This run uses the IHP SG13G2 PDK with a modified .lib file. The gates' delay, capacitance and power values were changed, so the results differ from those of the original IHP SG13G2. The other PDK files (.lef, .gds, wire RC) are unchanged.

<file path="config.mk">
export PLATFORM = ihp-sg13g2
export DESIGN_NAME = trng_sample_ctrl
export DESIGN_NICKNAME = d
export VERILOG_FILES = /design/src/rtl/trng_sample_ctrl.sv
export SDC_FILE = /design/constraint.sdc
export NUM_CORES = 1
export LEC_CHECK = 0
export ABC_CLOCK_PERIOD_IN_PS = 5400
export CAP_MARGIN = 20
export CORE_UTILIZATION = 60
export DETAILED_ROUTE_END_ITERATION = 7
export DONT_BUFFER_PORTS = 1
export LIB_FILES = /design/modified/sg13g2_stdcell_typ_1p20V_25C.lib
export PLACE_DENSITY_LB_ADDON = 0.15
export SLEW_MARGIN = 10
export SYNTH_ARGS = -nofsm -noshare
export SYNTH_HDL_FRONTEND = slang
export SYNTH_SLANG_ARGS = --single-unit
</file>
<file path="constraint.sdc">
create_clock -name clk -period 5.4 [get_ports clk]
set_input_delay 0.54 -clock clk [delete_from_list [all_inputs] [get_ports clk]]
set_output_delay 0.54 -clock clk [all_outputs]
set_load 0.05 [all_outputs]
</file>
<file path="src/rtl/trng_sample_ctrl.sv">
// TRNG sampling controller: synchronizes ring-oscillator taps, XOR-folds them per strobe,
// debiases with Von Neumann pairing, assembles bytes and runs a repetition-count health test.
module trng_sample_ctrl #(
   parameter int SAMPLE_DIV   = 50,
   parameter int REP_LIMIT    = 32,
   parameter int WARMUP_BYTES = 4
) (
   input  logic       clk,
   input  logic       rst_n,
   input  logic       en,
   input  logic [7:0] raw,
   input  logic       out_ready,
   output logic [7:0] out_data,
   output logic       out_valid,
   output logic [1:0] state,
   output logic       health_fail
);

   typedef enum logic [1:0] {
      ST_IDLE   = 2'd0,
      ST_WARMUP = 2'd1,
      ST_RUN    = 2'd2,
      ST_FAIL   = 2'd3
   } state_t;

   localparam logic [9:0]  DIV_LAST  = 10'(SAMPLE_DIV - 1);
   localparam logic [7:0]  REP_MAX   = 8'(REP_LIMIT);
   localparam logic [15:0] WARM_LAST = 16'(WARMUP_BYTES - 1);

   state_t      state_q;
   logic [7:0]  sync1;
   logic [7:0]  sync2;
   logic [9:0]  div_cnt;
   logic        pair_second;
   logic        first_bit;
   logic [7:0]  rep_cnt;
   logic        last_bit;
   logic [7:0]  asm_q;
   logic [2:0]  bit_cnt;
   logic        byte_rdy;
   logic [15:0] warm_cnt;

   logic        active;
   logic        strobe;
   logic        raw_bit;
   logic [7:0]  rep_next;
   logic        rep_trip;
   logic        db_valid;
   logic        byte_done;
   logic        load;

   assign state = state_q;

   // Output handshake: a byte moves on any cycle with out_valid=1 and out_ready=1;
   // out_data is frozen while out_valid=1 and out_ready=0. A completed byte that cannot
   // be loaded parks in the assembler (byte_rdy) and masks the strobe until it moves.
   always_comb begin
      active    = (state_q == ST_WARMUP) || (state_q == ST_RUN);
      strobe    = active && (div_cnt == DIV_LAST) && !byte_rdy;
      raw_bit   = ^sync2;
      rep_next  = 8'd1;
      if ((rep_cnt != 8'd0) && (raw_bit == last_bit)) begin
         rep_next = (rep_cnt == REP_MAX) ? rep_cnt : rep_cnt + 8'd1;
      end
      rep_trip  = strobe && (rep_next == REP_MAX);
      db_valid  = strobe && pair_second && (first_bit != raw_bit);
      byte_done = db_valid && (bit_cnt == 3'd7);
      load      = byte_rdy && (!out_valid || out_ready);
   end

   always_ff @(posedge clk or negedge rst_n) begin
      if (!rst_n) begin
         state_q     <= ST_IDLE;
         sync1       <= 8'h00;
         sync2       <= 8'h00;
         div_cnt     <= 10'd0;
         pair_second <= 1'b0;
         first_bit   <= 1'b0;
         rep_cnt     <= 8'd0;
         last_bit    <= 1'b0;
         asm_q       <= 8'h00;
         bit_cnt     <= 3'd0;
         byte_rdy    <= 1'b0;
         warm_cnt    <= 16'd0;
         out_data    <= 8'h00;
         out_valid   <= 1'b0;
         health_fail <= 1'b0;
      end else begin
         sync1 <= raw;
         sync2 <= sync1;
         if (!en || (state_q == ST_IDLE)) begin
            // Dropping en wins over any same-cycle completion; IDLE keeps the datapath cleared.
            state_q     <= en ? ST_WARMUP : ST_IDLE;
            div_cnt     <= 10'd0;
            pair_second <= 1'b0;
            first_bit   <= 1'b0;
            rep_cnt     <= 8'd0;
            last_bit    <= 1'b0;
            asm_q       <= 8'h00;
            bit_cnt     <= 3'd0;
            byte_rdy    <= 1'b0;
            warm_cnt    <= 16'd0;
            out_valid   <= 1'b0;
            health_fail <= 1'b0;
         end else if (state_q == ST_FAIL) begin
            out_valid <= 1'b0;
         end else if (rep_trip) begin
            state_q     <= ST_FAIL;
            health_fail <= 1'b1;
            out_valid   <= 1'b0;
            byte_rdy    <= 1'b0;
         end else begin
            div_cnt <= (div_cnt == DIV_LAST) ? 10'd0 : div_cnt + 10'd1;
            if (strobe) begin
               rep_cnt     <= rep_next;
               last_bit    <= raw_bit;
               pair_second <= ~pair_second;
               if (!pair_second) begin
                  first_bit <= raw_bit;
               end
            end
            // Pair 10 yields 1 and 01 yields 0, i.e. the first bit of an unequal pair.
            if (db_valid) begin
               asm_q   <= {first_bit, asm_q[7:1]};
               bit_cnt <= bit_cnt + 3'd1;
            end
            if (out_valid && out_ready) begin
               out_valid <= 1'b0;
            end
            if (load) begin
               out_data  <= asm_q;
               out_valid <= 1'b1;
               byte_rdy  <= 1'b0;
            end
            if (state_q == ST_WARMUP) begin
               if (WARMUP_BYTES == 0) begin
                  state_q <= ST_RUN;
               end else if (byte_done) begin
                  warm_cnt <= warm_cnt + 16'd1;
                  if (warm_cnt == WARM_LAST) begin
                     state_q <= ST_RUN;
                  end
               end
            end else if (byte_done) begin
               byte_rdy <= 1'b1;
            end
         end
      end
   end

endmodule

</file>
<file path="ihp-sg13g2_excerpts/config.mk">
# From ihp-sg13g2/config.mk (excerpt)
# The design's config.mk overrides what is set with ?=.
export DONT_USE_CELLS += \
sg13g2_lgcp_1 \
sg13g2_sighold \
sg13g2_slgcp_1 \
sg13g2_dfrbp_2
export IO_PLACER_V ?= Metal2
export IO_PLACER_H ?= Metal3
export CORE_MARGIN ?= 17.5
export PLACE_DENSITY ?= 0.65
export MIN_ROUTING_LAYER    ?= Metal2
export MAX_ROUTING_LAYER    ?= Metal5
</file>
<file path="ihp-sg13g2_excerpts/tech.lef">
# From ihp-sg13g2/lef/sg13g2_tech.lef (excerpt)
LAYER Metal1
  TYPE ROUTING ;
  DIRECTION HORIZONTAL ;
  PITCH 0.42 ;
  WIDTH 0.16 ;
END Metal1
LAYER Metal2
  TYPE ROUTING ;
  DIRECTION VERTICAL ;
  PITCH 0.48 ;
  WIDTH 0.20 ;
END Metal2
LAYER Metal3
  TYPE ROUTING ;
  DIRECTION HORIZONTAL ;
  PITCH 0.42 ;
  WIDTH 0.20 ;
END Metal3
LAYER Metal4
  TYPE ROUTING ;
  DIRECTION VERTICAL ;
  PITCH 0.48 ;
  WIDTH 0.20 ;
END Metal4
LAYER Metal5
  TYPE ROUTING ;
  DIRECTION HORIZONTAL ;
  PITCH 0.42 ;
  WIDTH 0.20 ;
END Metal5
# From ihp-sg13g2/lef/sg13g2_stdcell.lef (excerpt)
SITE CoreSite
  CLASS CORE ;
  SIZE 0.48 BY 3.78 ;
END CoreSite
</file>
<file path="ihp-sg13g2_excerpts/setRC.tcl">
# From ihp-sg13g2/setRC.tcl (excerpt)
# kohm/um and pF/um, for estimates until the routed wires are extracted.
set_layer_rc -layer Metal2 -resistance 2.53519E-03 -capacitance 1.69121E-04
set_layer_rc -layer Metal3 -resistance 1.54329E-03 -capacitance 1.82832E-04
set_layer_rc -layer Metal4 -resistance 6.31424E-04 -capacitance 1.66454E-04
set_layer_rc -layer Metal5 -resistance 6.84051E-04 -capacitance 8.57431E-05
set_wire_rc -signal -resistance 2.07259E-03 -capacitance 1.73072E-04
set_wire_rc -clock -resistance 2.48603E-03 -capacitance 1.44812E-04
</file>
<file path="ihp-sg13g2_excerpts/modified/cells.lib">
/* Modified .lib (not the original IHP SG13G2 values) */
/* Excerpt of the modified library that the flow read. It holds, for a selection of cell families,
   the type with the most total area after synthesis of the first run. It also covers part of the
   worst setup path after synthesis of the first run. Delay tables are given for some arcs of that
   path, cut to the rows and columns near its slews and loads. Where several tables fit an arc's
   edges, the slowest sets its delay; tables that set no delay on this path are left out. The other
   tables are samples, cut to their first index points. Other cells, attributes and tables are
   omitted. */
/* /design/modified/sg13g2_stdcell_typ_1p20V_25C.lib (modified) */
library (sg13g2_stdcell_typ_1p20V_25C) {
  delay_model : table_lookup;
  capacitive_load_unit (1,pf);
  leakage_power_unit : "1pW";
  time_unit : "1ns";
  voltage_unit : "1V";
  nom_voltage : 1.2;
  power_lut_template (POWER_7x7ds1) {
    variable_1 : input_transition_time;
    variable_2 : total_output_net_capacitance;
  }
  lu_table_template (TIMING_DELAY_7x7ds1) {
    variable_1 : input_net_transition;
    variable_2 : total_output_net_capacitance;
  }
  power_lut_template (passive_POWER_7x1ds1) {
    variable_1 : input_transition_time;
  }
  cell (sg13g2_a21oi_1) {
    area : 9.072;
    cell_leakage_power : 69.831;
    pin (Y) {
      direction : "output";
      function : "!((A1*A2)+B1)";
      max_capacitance : 0.3;
      timing () {
        related_pin : "A1";
        timing_sense : negative_unate;
        timing_type : combinational;
        cell_rise (TIMING_DELAY_7x7ds1) {
          index_1 ("0.0186, 0.0966, 0.174");
          index_2 ("0.001, 0.0234, 0.039");
          values ( \
            "0.0520703, 0.19836, 0.298297", \
            "0.0806391, 0.23439, 0.334797", \
            "0.0962776, 0.264682, 0.366367" \
          );
        }
      }
    }
    pin (A1) {
      direction : "input";
      capacitance : 0.00298378;
    }
    pin (A2) {
      direction : "input";
      capacitance : 0.003019;
    }
    pin (B1) {
      direction : "input";
      capacitance : 0.00284951;
    }
  }
  cell (sg13g2_and2_1) {
    area : 9.072;
    cell_leakage_power : 61.9245;
    pin (X) {
      direction : "output";
      function : "(A*B)";
      max_capacitance : 0.3;
      timing () {
        related_pin : "A";
        timing_sense : positive_unate;
        timing_type : combinational;
        cell_rise (TIMING_DELAY_7x7ds1) {
          index_1 ("0.0186, 0.0966, 0.174");
          index_2 ("0.001, 0.0234, 0.039");
          values ( \
            "0.0603307, 0.122925, 0.162694", \
            "0.0896234, 0.153103, 0.192804", \
            "0.108846, 0.173077, 0.212984" \
          );
        }
      }
    }
    pin (A) {
      direction : "input";
      capacitance : 0.00289852;
    }
    pin (B) {
      direction : "input";
      capacitance : 0.00289118;
    }
  }
  cell (sg13g2_buf_1) {
    area : 7.2576;
    cell_leakage_power : 93.7694;
    pin (X) {
      direction : "output";
      function : "A";
      max_capacitance : 0.3;
    }
    pin (A) {
      direction : "input";
      capacitance : 0.00258026;
    }
  }
  cell (sg13g2_buf_4) {
    area : 14.5152;
    pin (X) {
      direction : "output";
      function : "A";
      max_capacitance : 1.2;
      timing () {
        related_pin : "A";
        timing_sense : positive_unate;
        timing_type : combinational;
        cell_fall (TIMING_DELAY_7x7ds1) {
          index_1 ("0.0966, 0.174, 0.3294");
          index_2 ("0.001, 0.0936");
          values ( \
            "0.10284, 0.170007", \
            "0.128261, 0.197576", \
            "0.164433, 0.238738" \
          );
        }
      }
    }
    pin (A) {
      direction : "input";
      capacitance : 0.00422045;
    }
  }
  cell (sg13g2_dfrbpq_1) {
    area : 48.9888;
    cell_leakage_power : 296.099;
    pin (Q) {
      direction : "output";
      function : "IQ";
      max_capacitance : 0.3;
      timing () {
        related_pin : "CLK";
        timing_sense : non_unate;
        timing_type : rising_edge;
        cell_fall (TIMING_DELAY_7x7ds1) {
          index_1 ("0.0186, 0.0966");
          index_2 ("0.001, 0.0234, 0.039");
          values ( \
            "0.120342, 0.163112, 0.19011", \
            "0.149677, 0.192545, 0.21965" \
          );
        }
      }
    }
    pin (CLK) {
      direction : "input";
      capacitance : 0.00268659;
      internal_power () {
        rise_power (passive_POWER_7x1ds1) {
          index_1 ("0.0186, 0.0966");
          values ( \
            "0.0131457, 0.012686" \
          );
        }
      }
    }
    pin (D) {
      direction : "input";
      capacitance : 0.00137703;
    }
    pin (RESET_B) {
      direction : "input";
      capacitance : 0.00493406;
    }
    ff (IQ,IQN) {
      clear : "RESET_B'";
      clocked_on : "CLK";
      next_state : "D";
    }
  }
  cell (sg13g2_inv_1) {
    area : 5.4432;
    cell_leakage_power : 43.4722;
    pin (Y) {
      direction : "output";
      function : "!(A)";
      max_capacitance : 0.3;
      timing () {
        related_pin : "A";
        timing_sense : negative_unate;
        timing_type : combinational;
        cell_rise (TIMING_DELAY_7x7ds1) {
          index_1 ("0.0186, 0.0966");
          index_2 ("0.001, 0.0234");
          values ( \
            "0.0248833, 0.102725", \
            "0.0481984, 0.154129" \
          );
        }
      }
    }
    pin (A) {
      direction : "input";
      capacitance : 0.00346961;
    }
  }
  cell (sg13g2_mux2_1) {
    area : 18.144;
    cell_leakage_power : 142.877;
    pin (X) {
      direction : "output";
      function : "(!S*A0)+(S*A1)";
      max_capacitance : 0.3;
      timing () {
        related_pin : "S";
        timing_sense : negative_unate;
        timing_type : combinational;
        when : "(A0 * !A1)";
        cell_fall (TIMING_DELAY_7x7ds1) {
          index_1 ("0.0966, 0.174, 0.3294");
          index_2 ("0.001, 0.0234");
          values ( \
            "0.242509, 0.335576", \
            "0.272505, 0.365406", \
            "0.315533, 0.408566" \
          );
        }
      }
    }
    pin (A0) {
      direction : "input";
      capacitance : 0.00372594;
    }
    pin (A1) {
      direction : "input";
      capacitance : 0.00386538;
    }
    pin (S) {
      direction : "input";
      capacitance : 0.00676742;
    }
  }
  cell (sg13g2_nand2_1) {
    area : 7.2576;
    cell_leakage_power : 35.7481;
    pin (Y) {
      direction : "output";
      function : "!(A*B)";
      max_capacitance : 0.3;
      internal_power () {
        related_pin : "B";
        rise_power (POWER_7x7ds1) {
          index_1 ("0.0186, 0.0966");
          index_2 ("0.001, 0.0234, 0.039");
          values ( \
            "0.00316495, 0.00340433, 0.00336428", \
            "0.00291743, 0.00318346, 0.00319189" \
          );
        }
      }
    }
    pin (A) {
      direction : "input";
      capacitance : 0.00317452;
    }
    pin (B) {
      direction : "input";
      capacitance : 0.00327593;
    }
  }
  cell (sg13g2_nand2b_1) {
    area : 9.072;
    pin (Y) {
      direction : "output";
      function : "!(!A_N*B)";
      max_capacitance : 0.3;
      timing () {
        related_pin : "A_N";
        timing_sense : positive_unate;
        timing_type : combinational;
        cell_fall (TIMING_DELAY_7x7ds1) {
          index_1 ("0.3294, 0.6408, 1.263");
          index_2 ("0.001, 0.0234");
          values ( \
            "0.202564, 0.341753", \
            "0.254883, 0.398422", \
            "0.318749, 0.47398" \
          );
        }
      }
    }
    pin (A_N) {
      direction : "input";
      capacitance : 0.0024664;
    }
    pin (B) {
      direction : "input";
      capacitance : 0.00332791;
    }
  }
  cell (sg13g2_nand3b_1) {
    area : 12.7008;
    pin (Y) {
      direction : "output";
      function : "!(!A_N*B*C)";
      max_capacitance : 0.3;
      timing () {
        related_pin : "A_N";
        timing_sense : positive_unate;
        timing_type : combinational;
        cell_fall (TIMING_DELAY_7x7ds1) {
          index_1 ("0.0966, 0.174");
          index_2 ("0.001, 0.0234, 0.039");
          values ( \
            "0.152947, 0.348805, 0.481699", \
            "0.180527, 0.37649, 0.509652" \
          );
        }
      }
    }
    pin (A_N) {
      direction : "input";
      capacitance : 0.00244482;
    }
    pin (B) {
      direction : "input";
      capacitance : 0.0032704;
    }
    pin (C) {
      direction : "input";
      capacitance : 0.00328882;
    }
  }
  cell (sg13g2_nand4_1) {
    area : 10.8864;
    pin (Y) {
      direction : "output";
      function : "!(A*B*C*D)";
      max_capacitance : 0.3;
      timing () {
        related_pin : "B";
        timing_sense : negative_unate;
        timing_type : combinational;
        cell_fall (TIMING_DELAY_7x7ds1) {
          index_1 ("0.0966, 0.174, 0.3294");
          index_2 ("0.001, 0.0234");
          values ( \
            "0.137888, 0.399339", \
            "0.164061, 0.442465", \
            "0.201879, 0.520896" \
          );
        }
      }
    }
    pin (A) {
      direction : "input";
      capacitance : 0.00315813;
    }
    pin (B) {
      direction : "input";
      capacitance : 0.00331137;
    }
    pin (C) {
      direction : "input";
      capacitance : 0.00333198;
    }
    pin (D) {
      direction : "input";
      capacitance : 0.00329927;
    }
  }
  cell (sg13g2_nor2_1) {
    area : 7.2576;
    cell_leakage_power : 73.8019;
    pin (Y) {
      direction : "output";
      function : "!(A+B)";
      max_capacitance : 0.3;
      internal_power () {
        related_pin : "B";
        rise_power (POWER_7x7ds1) {
          index_1 ("0.0186, 0.0966");
          index_2 ("0.001, 0.0234");
          values ( \
            "0.0027482, 0.00326222", \
            "0.00264557, 0.00295059" \
          );
        }
      }
    }
    pin (A) {
      direction : "input";
      capacitance : 0.00434817;
    }
    pin (B) {
      direction : "input";
      capacitance : 0.00417426;
    }
  }
  cell (sg13g2_nor3_2) {
    area : 16.3296;
    pin (Y) {
      direction : "output";
      function : "!(A+B+C)";
      max_capacitance : 0.6;
      timing () {
        related_pin : "C";
        timing_sense : negative_unate;
        timing_type : combinational;
        cell_rise (TIMING_DELAY_7x7ds1) {
          index_1 ("0.0186, 0.0966");
          index_2 ("0.001, 0.0468");
          values ( \
            "0.0550945, 0.301696", \
            "0.0827376, 0.336578" \
          );
        }
      }
    }
    pin (A) {
      direction : "input";
      capacitance : 0.00823636;
    }
    pin (B) {
      direction : "input";
      capacitance : 0.00822507;
    }
    pin (C) {
      direction : "input";
      capacitance : 0.00796775;
    }
  }
  cell (sg13g2_o21ai_1) {
    area : 9.072;
    cell_leakage_power : 94.98;
    pin (Y) {
      direction : "output";
      function : "!((A1+A2)*B1)";
      max_capacitance : 0.3;
      timing () {
        related_pin : "A1";
        timing_sense : negative_unate;
        timing_type : combinational;
        cell_rise (TIMING_DELAY_7x7ds1) {
          index_1 ("0.0186, 0.0966");
          index_2 ("0.001, 0.0234, 0.039");
          values ( \
            "0.0648363, 0.216918, 0.321054", \
            "0.0924879, 0.248351, 0.352762" \
          );
        }
      }
    }
    pin (A1) {
      direction : "input";
      capacitance : 0.00340527;
    }
    pin (A2) {
      direction : "input";
      capacitance : 0.00337401;
    }
    pin (B1) {
      direction : "input";
      capacitance : 0.00324173;
    }
  }
  cell (sg13g2_or4_1) {
    area : 14.5152;
    cell_leakage_power : 62.0545;
    pin (X) {
      direction : "output";
      function : "(A+B+C+D)";
      max_capacitance : 0.3;
      timing () {
        related_pin : "A";
        timing_sense : positive_unate;
        timing_type : combinational;
        cell_rise (TIMING_DELAY_7x7ds1) {
          index_1 ("0.0186, 0.0966");
          index_2 ("0.001, 0.0234");
          values ( \
            "0.0587685, 0.119356", \
            "0.0962481, 0.156703" \
          );
        }
      }
    }
    pin (A) {
      direction : "input";
      capacitance : 0.00310542;
    }
    pin (B) {
      direction : "input";
      capacitance : 0.00299658;
    }
    pin (C) {
      direction : "input";
      capacitance : 0.00295727;
    }
    pin (D) {
      direction : "input";
      capacitance : 0.00285875;
    }
  }
  cell (sg13g2_xnor2_1) {
    area : 14.5152;
    cell_leakage_power : 175.29;
    pin (Y) {
      direction : "output";
      function : "!(A^B)";
      max_capacitance : 0.3;
      timing () {
        related_pin : "A";
        timing_sense : non_unate;
        timing_type : combinational;
        cell_rise (TIMING_DELAY_7x7ds1) {
          index_1 ("0.0186, 0.0966, 0.174");
          index_2 ("0.001, 0.0234, 0.039");
          values ( \
            "0.0429729, 0.147268, 0.218314", \
            "0.0647309, 0.172681, 0.244014", \
            "0.0782473, 0.19463, 0.26658" \
          );
        }
      }
    }
    pin (A) {
      direction : "input";
      capacitance : 0.00798294;
    }
    pin (B) {
      direction : "input";
      capacitance : 0.0072254;
    }
  }
}
</file>
Results with the modified .lib:
* The excerpt's cells in the synthesized netlist of the first run *
cells by type
  cell type                      count  area (um^2)
  dfrbpq_1                       77     3,772.1
  nand2_1                        42     304.8
  nor2_1                         38     275.8
  o21ai_1                        28     254.0
  a21oi_1                        23     208.7
  xnor2_1                        14     203.2
  mux2_1                         10     181.4
  nand4_1                        16     174.2
  inv_1                          19     103.4
  or4_1                          6      87.1
  and2_1                         8      72.6
  nand3b_1                       5      63.5
  buf_1                          8      58.1
  nor3_2                         3      49.0
  buf_4                          2      29.0
  nand2b_1                       3      27.2
  types not in the excerpt (17)  86     975.9
  all cells                      388    6,840.0

* Slew, load and delay along the worst setup path after synthesis of the first run *
OpenSTA, ideal clock, no wires.

launch
  kind = flip-flop to flip-flop
  launch clock arrival = 0.0000 ns

arc by arc
  cell type  pins      edges         slew at the input (ns)  fanout  load (pF)  cell delay (ns)
  dfrbpq_1   CLK -> Q  rise -> fall  0.0000                  8       0.0319     0.1709
  nor4_2     A -> Y    fall -> rise  0.0812                  1       0.0034     0.1739
  nand4_1    B -> Y    rise -> fall  0.1137                  6       0.0192     0.3598
  nand2b_1   A_N -> Y  fall -> fall  0.3466                  3       0.0108     0.2662
  nand3b_1   A_N -> Y  fall -> fall  0.1298                  1       0.0040     0.1914
  buf_4      A -> X    fall -> fall  0.1015                  9       0.0319     0.1269
  nor3_2     C -> Y    fall -> rise  0.0425                  1       0.0068     0.0952
  mux2_1     S -> X    rise -> fall  0.1015                  1       0.0014     0.2460

at the end point
  arrival = 1.6303 ns
  required time = 5.3012 ns
  path slack = 3.6710 ns

Results with the modified .lib:
==> results of run 1 <==
==> cells by family after synthesis <==
group	Yosys count	share of synthesized area, %
flops	77	55.1
simple gates	182	25.1
mux	10	2.65
compound gates	63	8.88
xor+xnor	23	4.88
buf+inv	33	3.32
==> cells in the final DEF (no fill, tap or decap), drive strengths merged, types with 8 or more instances in the layout <==
master	count
nor3	10
nand3	17
nor4	14
nand2	43
xor2	9
o21ai	28
inv	19
nand4	16
a21oi	24
mux2	10
xnor2	14
dfrbpq	77
nor2	38
and2	8
buf	36
==> power groups by stage <==
stage	combinational [uW]	sequential (uW)	clock, uW
global placement	38.2	932	0
CTS	39.3	923	482
floorplan	32.1	932	0
detailed placement	38.9	933	0
finish	39.6	924	474
global route	43.5	923	508
==> through the flow <==
step	setup WS (ps)	cell area, um2	instances	hold slack, ps	utilization (%)
floorplan	3670	6840	388	142	-
global placement	3440	6830	390	144	63.1
detailed placement	3320	6830	390	143	63.1
CTS	3300	7250	410	152	67.0
global route	3040	7250	410	153	67.0
finish	3270	7250	410	149	67.0
==> registers in the layout, indices dropped and copies added, names as in the netlist <==
signal and count:
warm_cnt 16, state 2, div_cnt 10, health_fail 1, asm_q 8, last_bit 1
out_data 8, sync2 8, out_valid 1, byte_rdy 1, bit_cnt 3, pair_second 1
sync1 8, rep_cnt 8, first_bit 1
==> area by class of cell <==
cell class,instances,area (um2)
multi-input cells,278,2840
clock buffers,20,419
inverters,19,103
flip-flops and latches,77,3770
repair buffers,16,116
fillers,503,3570
==> critical path, cell delays in order (launching register included) <==
cell and delay [ps]:
dfrbpq_1 200, nor4_2 200, nand4_1 530, nor3_1 300
nand4_1 390, buf_1 230, nand2_1 110, a21oi_1 80
==> synth_stat cells, types with 8 or more instances <==
cell / number / share of area, %
a21oi_1: 23 / 3.1
and2_1: 8 / 1.1
buf_1: 8 / 0.85
dfrbpq_1: 77 / 55
inv_1: 19 / 1.5
mux2_1: 10 / 2.7
nand2_1: 42 / 4.5
nand3_1: 17 / 2.3
nand4_1: 16 / 2.5
nor2_1: 38 / 4.0
nor4_1: 11 / 1.8
o21ai_1: 28 / 3.7
xnor2_1: 14 / 3.0
xor2_1: 9 / 1.9
==> layer usage <==
layer	up-vias	GRT usage, %	part of all wire, %
Metal5	-	0	0
Metal4	0	0	2.1
Metal3	47	11.8	45
Metal2	1257	18.8	53
Metal1	1468	-	-
==> worst max path at each step <==
stage | startpoint | endpoint
finish | div_cnt[1] | asm_q[5]
global route | div_cnt[1] | asm_q[5]
CTS | div_cnt[1] | asm_q[5]
detailed placement | div_cnt[1] | asm_q[5]
global placement | div_cnt[1] | warm_cnt[7]
floorplan | div_cnt[1] | warm_cnt[2]
==> run_results.csv, run 1 <==
group,metric,value,unit
outcome,outcome,"complete, but fails checks",
outcome,violations,"max-fanout violations",
clocking,clock_path_buffers,2,
clocking,cts-hold-fix-buffers,0,
setup_path,r2r_slack,3270,ps
pwr,ir_worst_vdd,2.92,mV
synth,synth_cells,388,
timing,drv_fanout,1,
detailed_routing,ant_nets,0,
setup_path,worst_ep_required_time,5660,ps
synth,ys_seq_area_share,55.1,%
pwr,p_clk_share,33.0,%
setup_path,reg2regPathDepth,7,
timing,slew_violations,0,
detailed_routing,num_vias,2772,
detailed_routing,drtIter0Drc,168,
timing,clock-skew-final,4.49,ps
setup_path,r2r_start,"div_cnt[1]",
detailed_routing,viasPerCell,6.76,
min_path,hold_end,"sync2[5]",
clocking,cts_root_buf,"buf_4",
die,taps,0,
detailed_routing,wire_per_inst,24.5,um
detailed_routing,wl,10100,um
clocking,cts_setup_buffers,0,
pwr,p_comb_share,2.8,%
detailed_routing,wl_metal2,5310,um
timing,max_slew_margin,78.4,%
pwr,power.switching,175,uW
die,die_h,142,um
pwr,p_sw_share,12.2,%
timing,min_period_over_period,39.4,%
synth,syn_area_per_cell,17.6,um2
die,fp.dieArea,0.0201,mm2
global_route,first_global_vias,2783,
setup_path,critical_path.endpoint_type,"flip-flop",
finish,final_nets,421,
timing,rsz0062_at_grt,"false",
global_route,antenna_found_initial,0,
pwr,power_density,198,mW/mm2
timing,setup_viol,0,
clocking,cts.clk_slew.worst_paths,30,ps
detailed_routing,first_pass_iters,5,
clocking,ctsHtreeMaxLevel,4,
global_route,grt_max_degree,78,
timing,worstMarginPinSlew,541,ps
setup_path,reg2reg_to,"asm_q[5]",
synth,netlist_area,0.00684,mm2
die,core-area,0.0108,mm2
finish,area_growth,6.02,%
detailed_routing,drc,0,
clocking,clkSinkCount,77,
min_path,hp-class,"flip-flop to flip-flop",
detailed_routing,wl_metal3,4540,um
timing,tns,0,ps
timing,min_period,2130,ps
global_route,grt_first_pass_wirelength,17200,um
clocking,cts_buffers,17,
pwr,internal-power,1260,uW
detailed_routing,metal4_length,208,um
timing,hold_violations,0,
timing,fmaxAchievable,470,MHz
place,io_buffer_count,0,
setup_path,critPathMaxFanout,8,
pwr,power,1440,uW
pwr,power_frac_seq,64.3,%
pwr,p_leak,0.201,uW
clocking,clk_latency,360,ps
setup_path,cp-start-kind,"flip-flop",
finish,num_antenna_cells,0,
global_route,grt_use_total,7.45,%
global_route,grt-ovfl-total,0,
min_path,whs_path_depth,0,
synth,yosys_warnings,1,
die,ios,24,
finish,drive_gt1_share,7.32,%
synth,synth.ff_latch_count,77,
job,cap_viol_max_count,0,
min_path,min_from,"sync1[5]",
clocking,post_cts_resized,0,
place,gp_congestion,0.488,
setup_path,cp.arrival,2390,ps
die,die_w,142,um
synth,synthesis.nets,400,
setup_path,path_class,"flip-flop to flip-flop",
synth,synth.distinct_cells,33,
clocking,tritoncts,"done",
place,dp_hpwl,7110,um
synth,synth_flop_cell,"dfrbpq_1",
die,rows,27,
die,start_util,63.2,%
Power figures use the tool's default switching activity.
==> inputs of run 2 (changes only) <==
--- a/config.mk
+++ b/config.mk
@@ -5,9 +5,10 @@
 export SDC_FILE = /design/constraint.sdc
 export NUM_CORES = 1
 export LEC_CHECK = 0
-export ABC_CLOCK_PERIOD_IN_PS = 5400
+export ABC_AREA = 1
+export ABC_CLOCK_PERIOD_IN_PS = 1700
 export CAP_MARGIN = 20
-export CORE_UTILIZATION = 60
+export CORE_UTILIZATION = 56
 export DETAILED_ROUTE_END_ITERATION = 7
 export DONT_BUFFER_PORTS = 1
 export LIB_FILES = /design/modified/sg13g2_stdcell_typ_1p20V_25C.lib
==> constraint.sdc (replaced) <==
create_clock -name clk -period 1.7 [get_ports clk]
set_input_delay 0.17 -clock clk [delete_from_list [all_inputs] [get_ports clk]]
set_output_delay 0.17 -clock clk [all_outputs]
set_load 0.05 [all_outputs]
Results with the modified .lib:
==> run 2 against run 1 <==
Net effect: the run ends with max-fanout violations, negative setup slack unresolved; largest cell class unchanged; first-iteration DRC count is 4.2% lower; largest power group unchanged; critical path depth is 7 higher; sequential power grew to 3.2 times the previous value.
==> run_results.csv, run 2 <==
group,metric,value,unit
die,start_util,59.0,%
die,rows,28,
clocking,tritoncts,"done",
clocking,clock_path_buffers,2,
synth,synthXorXnorAreaFrac,3.79,%
global_route,grt-ovfl-total,0,
finish,area_growth,17.8,%
clocking,ctsHtreeMaxLevel,4,
detailed_routing,first_pass_iters,4,
detailed_routing,drc,0,
clocking,cts_root_buf,"buf_4",
synth,netlist_area,0.00689,mm2
timing,tns,-723,ps
die,ios,24,
place,place_ws,-55.7,ps
clocking,clkSinkCount,77,
finish,final_nets,520,
synth,yosysMostFrequentCell,"dfrbpq_1",
synth,yosys.area.top_type,"dfrbpq_1",
job,cap_viol_max_count,0,
detailed_routing,wl,11200,um
pwr,p_leak,0.208,uW
outcome,outcome,"complete, but fails checks",
global_route,grt_max_degree,78,
setup_path,r2r_slack,-90,ps
synth,synth_cells,420,
finish,num_antenna_cells,0,
synth,yosys_warnings,1,
finish,final_cell_mix,"dfrbpq_1, buf_1, inv_1",
timing,fmaxAchievable,559,MHz
finish,regMostFlops,"warm_cnt",
finish,final_cells,509,
detailed_routing,viasPerCell,6.14,
synth,synthSimpleGateAreaFrac,22.5,%
die,taps,0,
detailed_routing,wire_per_inst,22.1,um
timing,worst_slack,-90.4,ps
detailed_routing,ant_nets,0,
die,die_h,146,um
pwr,power_density,596,mW/mm2
setup_path,cp-start-kind,"flip-flop",
die,die_w,146,um
setup_path,path_class,"flip-flop to flip-flop",
place,placed_cells,458,
synth,synth.distinct_cells,35,
finish,drive_gt1_share,17.5,%
pwr,ir_worst_vdd,7.14,mV
synth,synth.ff_latch_count,77,
setup_path,critPathMaxFanout,8,
timing,rsz0062_at_grt,"true",
place,gp_congestion,0.476,
global_route,antenna_found_initial,0,
place,io_buffer_count,0,
global_route,grt_use_total,7.23,%
synth,synth_comb_area_leader,"simple AND/OR/NAND/NOR gates",
synth,synth_area_leaders,"dfrbpq_1, o21ai_1, nand2_1",
synth,syn_area_per_cell,16.4,um2
global_route,grt_first_pass_wirelength,17800,um
synth,synthMuxAreaShare,0.263,%
timing,worstMarginPinSlew,340,ps
clocking,clk_latency,360,ps
finish,stdcell_area,0.00812,mm2
synth,ys_seq_area_share,54.8,%
outcome,violations,"max-fanout violations, negative setup slack",
clocking,cts_buffers,17,
synth,synth_compound_area_share,11.7,%
timing,setup_viol,23,
setup_path,worst_ep_required_time,1970,ps
detailed_routing,drtIter0Drc,161,
synth,yosys-top-cells-count,"dfrbpq_1, inv_1, nand2_1, o21ai_1, nor2_1",
detailed_routing,num_vias,3125,
timing,clock-skew-final,4.59,ps
timing,drv_fanout,2,
synth,synth_top_cell_area_share,54.8,%
clocking,cts.clk_slew.worst_paths,30,ps
synth,synth_flop_cell,"dfrbpq_1",
finish,largest_reg_flops,16,
setup_path,critical_path.endpoint_type,"flip-flop",
timing,min_period,1790,ps
die,fp.dieArea,0.0213,mm2
timing,max_slew_margin,86.4,%
die,core-area,0.0117,mm2
timing,min_period_over_period,105,%
setup_path,cp.arrival,2060,ps
synth,synthesis.nets,432,
global_route,first_global_vias,3030,
finish,top_regs,"warm_cnt x16, div_cnt x10",
place,place_area,0.00713,mm2
timing,slew_violations,0,
min_path,hp-class,"input pin to flip-flop",
timing,hold_violations,0,
place,dp_hpwl,7470,um
finish,final_common_cell,"dfrbpq_1",
## run 2: area by class of cell
class / instances / area, um2
Clock buffer: 20 / 419
Fill cell: 568 / 3570
Inverter: 53 / 296
Multi-Input combinational cell: 276 / 2750
Sequential cell: 77 / 3780
Timing Repair Buffer: 83 / 869
## run 2: path summary, 6_finish.rpt
check	from	endpoint	depth (start not counted)
setup / recovery	rep_cnt[0]	warm_cnt[0]	14
hold / removal	out_ready	out_valid	3
setup reg to reg	rep_cnt[0]	warm_cnt[0]	14
hold reg to reg	sync1[5]	sync2[5]	0
max in group asynchronous	rst_n	div_cnt[6]	1
min in group asynchronous	rst_n	warm_cnt[10]	1
## run 2: timing repair
item,in CTS,in global routing
endpoints found under the setup margin,23,49
hold buffers,9,1
gates resized for setup,8,40
endpoints found under the hold margin,87,77
setup buffers,5,16
pin swaps,9,26
## run 2: critical path, stage by stage, from the launching register on
cell      delay (ps)
dfrbpq_2         170
and3_2           150
xnor2_1           80
nand2_1          110
nor2_1           110
nand2_1          120
nor2_1           110
nand2_1          120
or3_2            200
nand3_1           90
buf_4            150
buf_4            110
buf_8             70
a21oi_2           30
a21oi_2           70
## run 2: per-layer routing
metal   GRT usage, %  share of wire [%]  wire, um  vias up
Metal2          19.0                 54      6090     1401
Metal4         0.303                5.0       561        0
Metal5             0                  0         0        -
Metal3          10.7                 41      4580       96
Metal1             -                  -         -     1628
## run 2: logic make-up (layout without fill, tap and decap cells)
kind of cell	count (synthesis)	in the layout
multiplexers	1	1
AO/OA/AOI/OAI	86	86
flip-flops	77	77
buffers and inverters	67	156
XOR/XNOR	18	18
AND/OR/NAND/NOR	171	171
## run 2: power by group
part / total (uW) / internal [uW] / switching (uW)
logic: 326 / 161 / 165
registers: 2990 / 2970 / 25.4
clock network: 1520 / 1040 / 475
## run 2: per-stage QoR
step                total power, uW  hold slack, ps  utilization (%)
detailed placement             3250             143             61.1
global placement               3240             143             61.1
finish                         4840            30.0             69.5
CTS                            4790            -108             66.4
global route                   4970            8.20             69.5
floorplan                      3200             142                -
==> inputs of run 3 (changes only) <==
--- a/config.mk
+++ b/config.mk
@@ -12,7 +12,7 @@
 export DETAILED_ROUTE_END_ITERATION = 7
 export DONT_BUFFER_PORTS = 1
 export LIB_FILES = /design/modified/sg13g2_stdcell_typ_1p20V_25C.lib
-export PLACE_DENSITY_LB_ADDON = 0.15
+export PLACE_DENSITY = 0.84
 export SLEW_MARGIN = 10
 export SYNTH_ARGS = -nofsm -noshare
 export SYNTH_HDL_FRONTEND = slang
Results with the modified .lib:
==> run 3 against run 2 <==
Net effect: the run still ends with max-fanout violations, negative setup slack unresolved; clock-buffer cell count stayed put; setup slack better by 67 ps; worst hold slack better by 6.1 ps; critical path depth is 1 lower; sequential cell count stayed put; clock skew hardly changed; via count is 1.6% lower; routed wire length is 4.0% lower; die area stayed put.
==> run_results.csv, run 3 (synthesized netlist as in run 2, its figures left out) <==
group,metric,value,unit
pwr,p_leak,0.217,uW
detailed_routing,wl_metal2,6030,um
finish,drive_gt1_share,19.7,%
setup_path,reg2regPathDepth,13,
detailed_routing,drc,0,
detailed_routing,wl,10800,um
finish,stdcell_area,0.00806,mm2
die,die_w,146,um
finish,final_common_cell,"dfrbpq_1",
detailed_routing,viasPerCell,6.17,
setup_path,path_class,"flip-flop to flip-flop",
detailed_routing,drtIter0Drc,164,
setup_path,cp.arrival,1980,ps
setup_path,critical_path.endpoint_type,"flip-flop",
timing,min_period_over_period,101,%
detailed_routing,metal4_length,466,um
clocking,tritoncts,"done",
min_path,hp-class,"input pin to async pin",
detailed_routing,first_pass_iters,4,
timing,tns,-45.1,ps
place,io_buffer_count,0,
setup_path,cp-start-kind,"flip-flop",
finish,final_nets,509,
detailed_routing,num_vias,3074,
die,die_h,146,um
timing,slew_violations,0,
finish,regMostFlops,"warm_cnt",
timing,max_slew_margin,90.0,%
place,place_area,0.00708,mm2
job,cap_viol_max_count,0,
finish,final_cells,498,
timing,worst_slack,-23.5,ps
setup_path,cpMaxStageDelayCell,"and3_1",
finish,largest_reg_flops,16,
pwr,ir_worst_vdd,5.53,mV
outcome,violations,"max-fanout violations, negative setup slack",
die,ios,24,
die,core-area,0.0117,mm2
global_route,antenna_found_initial,0,
clocking,clk_latency,360,ps
timing,min_period,1720,ps
detailed_routing,wl_metal3,4300,um
place,placed_cells,449,
global_route,first_global_vias,2907,
clocking,cts_buffers,17,
setup_path,r2r_slack,-20,ps
outcome,outcome,"complete, but fails checks",
die,start_util,59.0,%
clocking,cts.clk_slew.worst_paths,30,ps
timing,clock-skew-final,4.36,ps
die,fp.dieArea,0.0213,mm2
finish,num_antenna_cells,0,
timing,worstMarginPinSlew,251,ps
detailed_routing,ant_nets,0,
setup_path,reg2reg_to,"rep_cnt[6]",
setup_path,cp_cell_sequence,"inv_1 > nand2_2 > nor3_2 > and3_1 > nand2_2 > nor2_2 > nand2_2 > or2_2 > a21oi_2 > buf_2 > buf_8 > nand2_1 > o21ai_1",
die,taps,0,
timing,setup_viol,4,
finish,top_regs,"warm_cnt x16, div_cnt x10",
clocking,clkSinkCount,77,
global_route,grt_first_pass_wirelength,17300,um
place,place_ws,-34.9,ps
setup_path,r2r_start,"div_cnt[3]",
finish,area_growth,17.0,%
finish,nFillCells,526,
global_route,grt-ovfl-total,0,
clocking,clock_path_buffers,2,
pwr,power_density,602,mW/mm2
place,gp_congestion,0.475,
timing,fmaxAchievable,580,MHz
detailed_routing,wire_per_inst,21.7,um
finish,final_cell_mix,"dfrbpq_1, inv_1, o21ai_1",
finish,multi_input_area,0.00279,mm2
global_route,grt_max_degree,78,
clocking,ctsHtreeMaxLevel,4,
timing,hold_violations,0,
die,rows,28,
setup_path,cp_slowest_stage_delay,170,ps
clocking,cts_root_buf,"buf_4",
timing,drv_fanout,2,
timing,rsz0062_at_grt,"true",
finish,seq_area,0.00378,mm2
setup_path,critPathMaxFanout,7,
global_route,grt_use_total,7.01,%
setup_path,crit_top_cell,"nand2_2",
setup_path,worst_ep_required_time,1960,ps
place,dp_hpwl,7270,um
[run 3: cell types whose count changed in the layout (fill, tap and decap cells not counted), moves of 3 or more]
cell,delta
dfrbpq_2,-3
a21oi_1,-4
nand2_1,-7
dfrbpq_1,+3
nand2_2,+7
buf_1,-12
a21oi_2,+4
[run 3: critical path: cells and delay by family, from the launching register on]
kind            cells  cell delay, ps
simple gates        8             940
buf+inv             3             330
compound gates      2             190
flops               1             160
[run 3: stage by stage]
stage	hold WS (ps)	total power (uW)	utilization [%]
after global placement	142	3240	60.6
after CTS	-99.2	4790	66.0
after global routing	1.89	4990	69.0
after detailed placement	143	3250	60.6
after floorplan	142	3200	-
final	36.1	4850	69.0
[run 3: worst max path at each step]
stage	start	end	slack (ps)	cells past startpoint
after global placement	sync2[2]	byte_rdy	30	13
final	div_cnt[3]	rep_cnt[6]	-20	13
after CTS	rep_cnt[1]	warm_cnt[10]	2	13
after floorplan	state[1]	warm_cnt[6]	20	12
after global routing	rep_cnt[2]	rep_cnt[6]	-160	13
after detailed placement	div_cnt[3]	rep_cnt[1]	-30	12
[run 3: power by group]
group	switching [uW]	internal (uW)	total, uW
registers	25.7	2970	2990
clock network	467	1040	1510
logic	174	169	343
[run 3: what timing repair did]
item                       4_1_cts  5_1_grt
setup endpoints to repair       14       52
hold buffers                     9        1
resized for setup               11       46
hold endpoints to repair        87       77
pin swaps                        7       16
setup buffers                    3       17
[run 3: layout make-up]
class	instances	area share (%)
clock buffer	20	5.20
timing repair buffer	72	9.59
inverter	53	3.72
sequential	77	46.9
multi-input combinational	276	34.6
[run 3: metal layers]
metal / track usage [%] / share of wire (%) / vias up
Metal1: - / - / 1613
Metal2: 18.9 / 56 / 1365
Metal4: 0.0433 / 4.3 / 0
Metal5: 0 / 0 / -
Metal3: 10.2 / 40 / 96
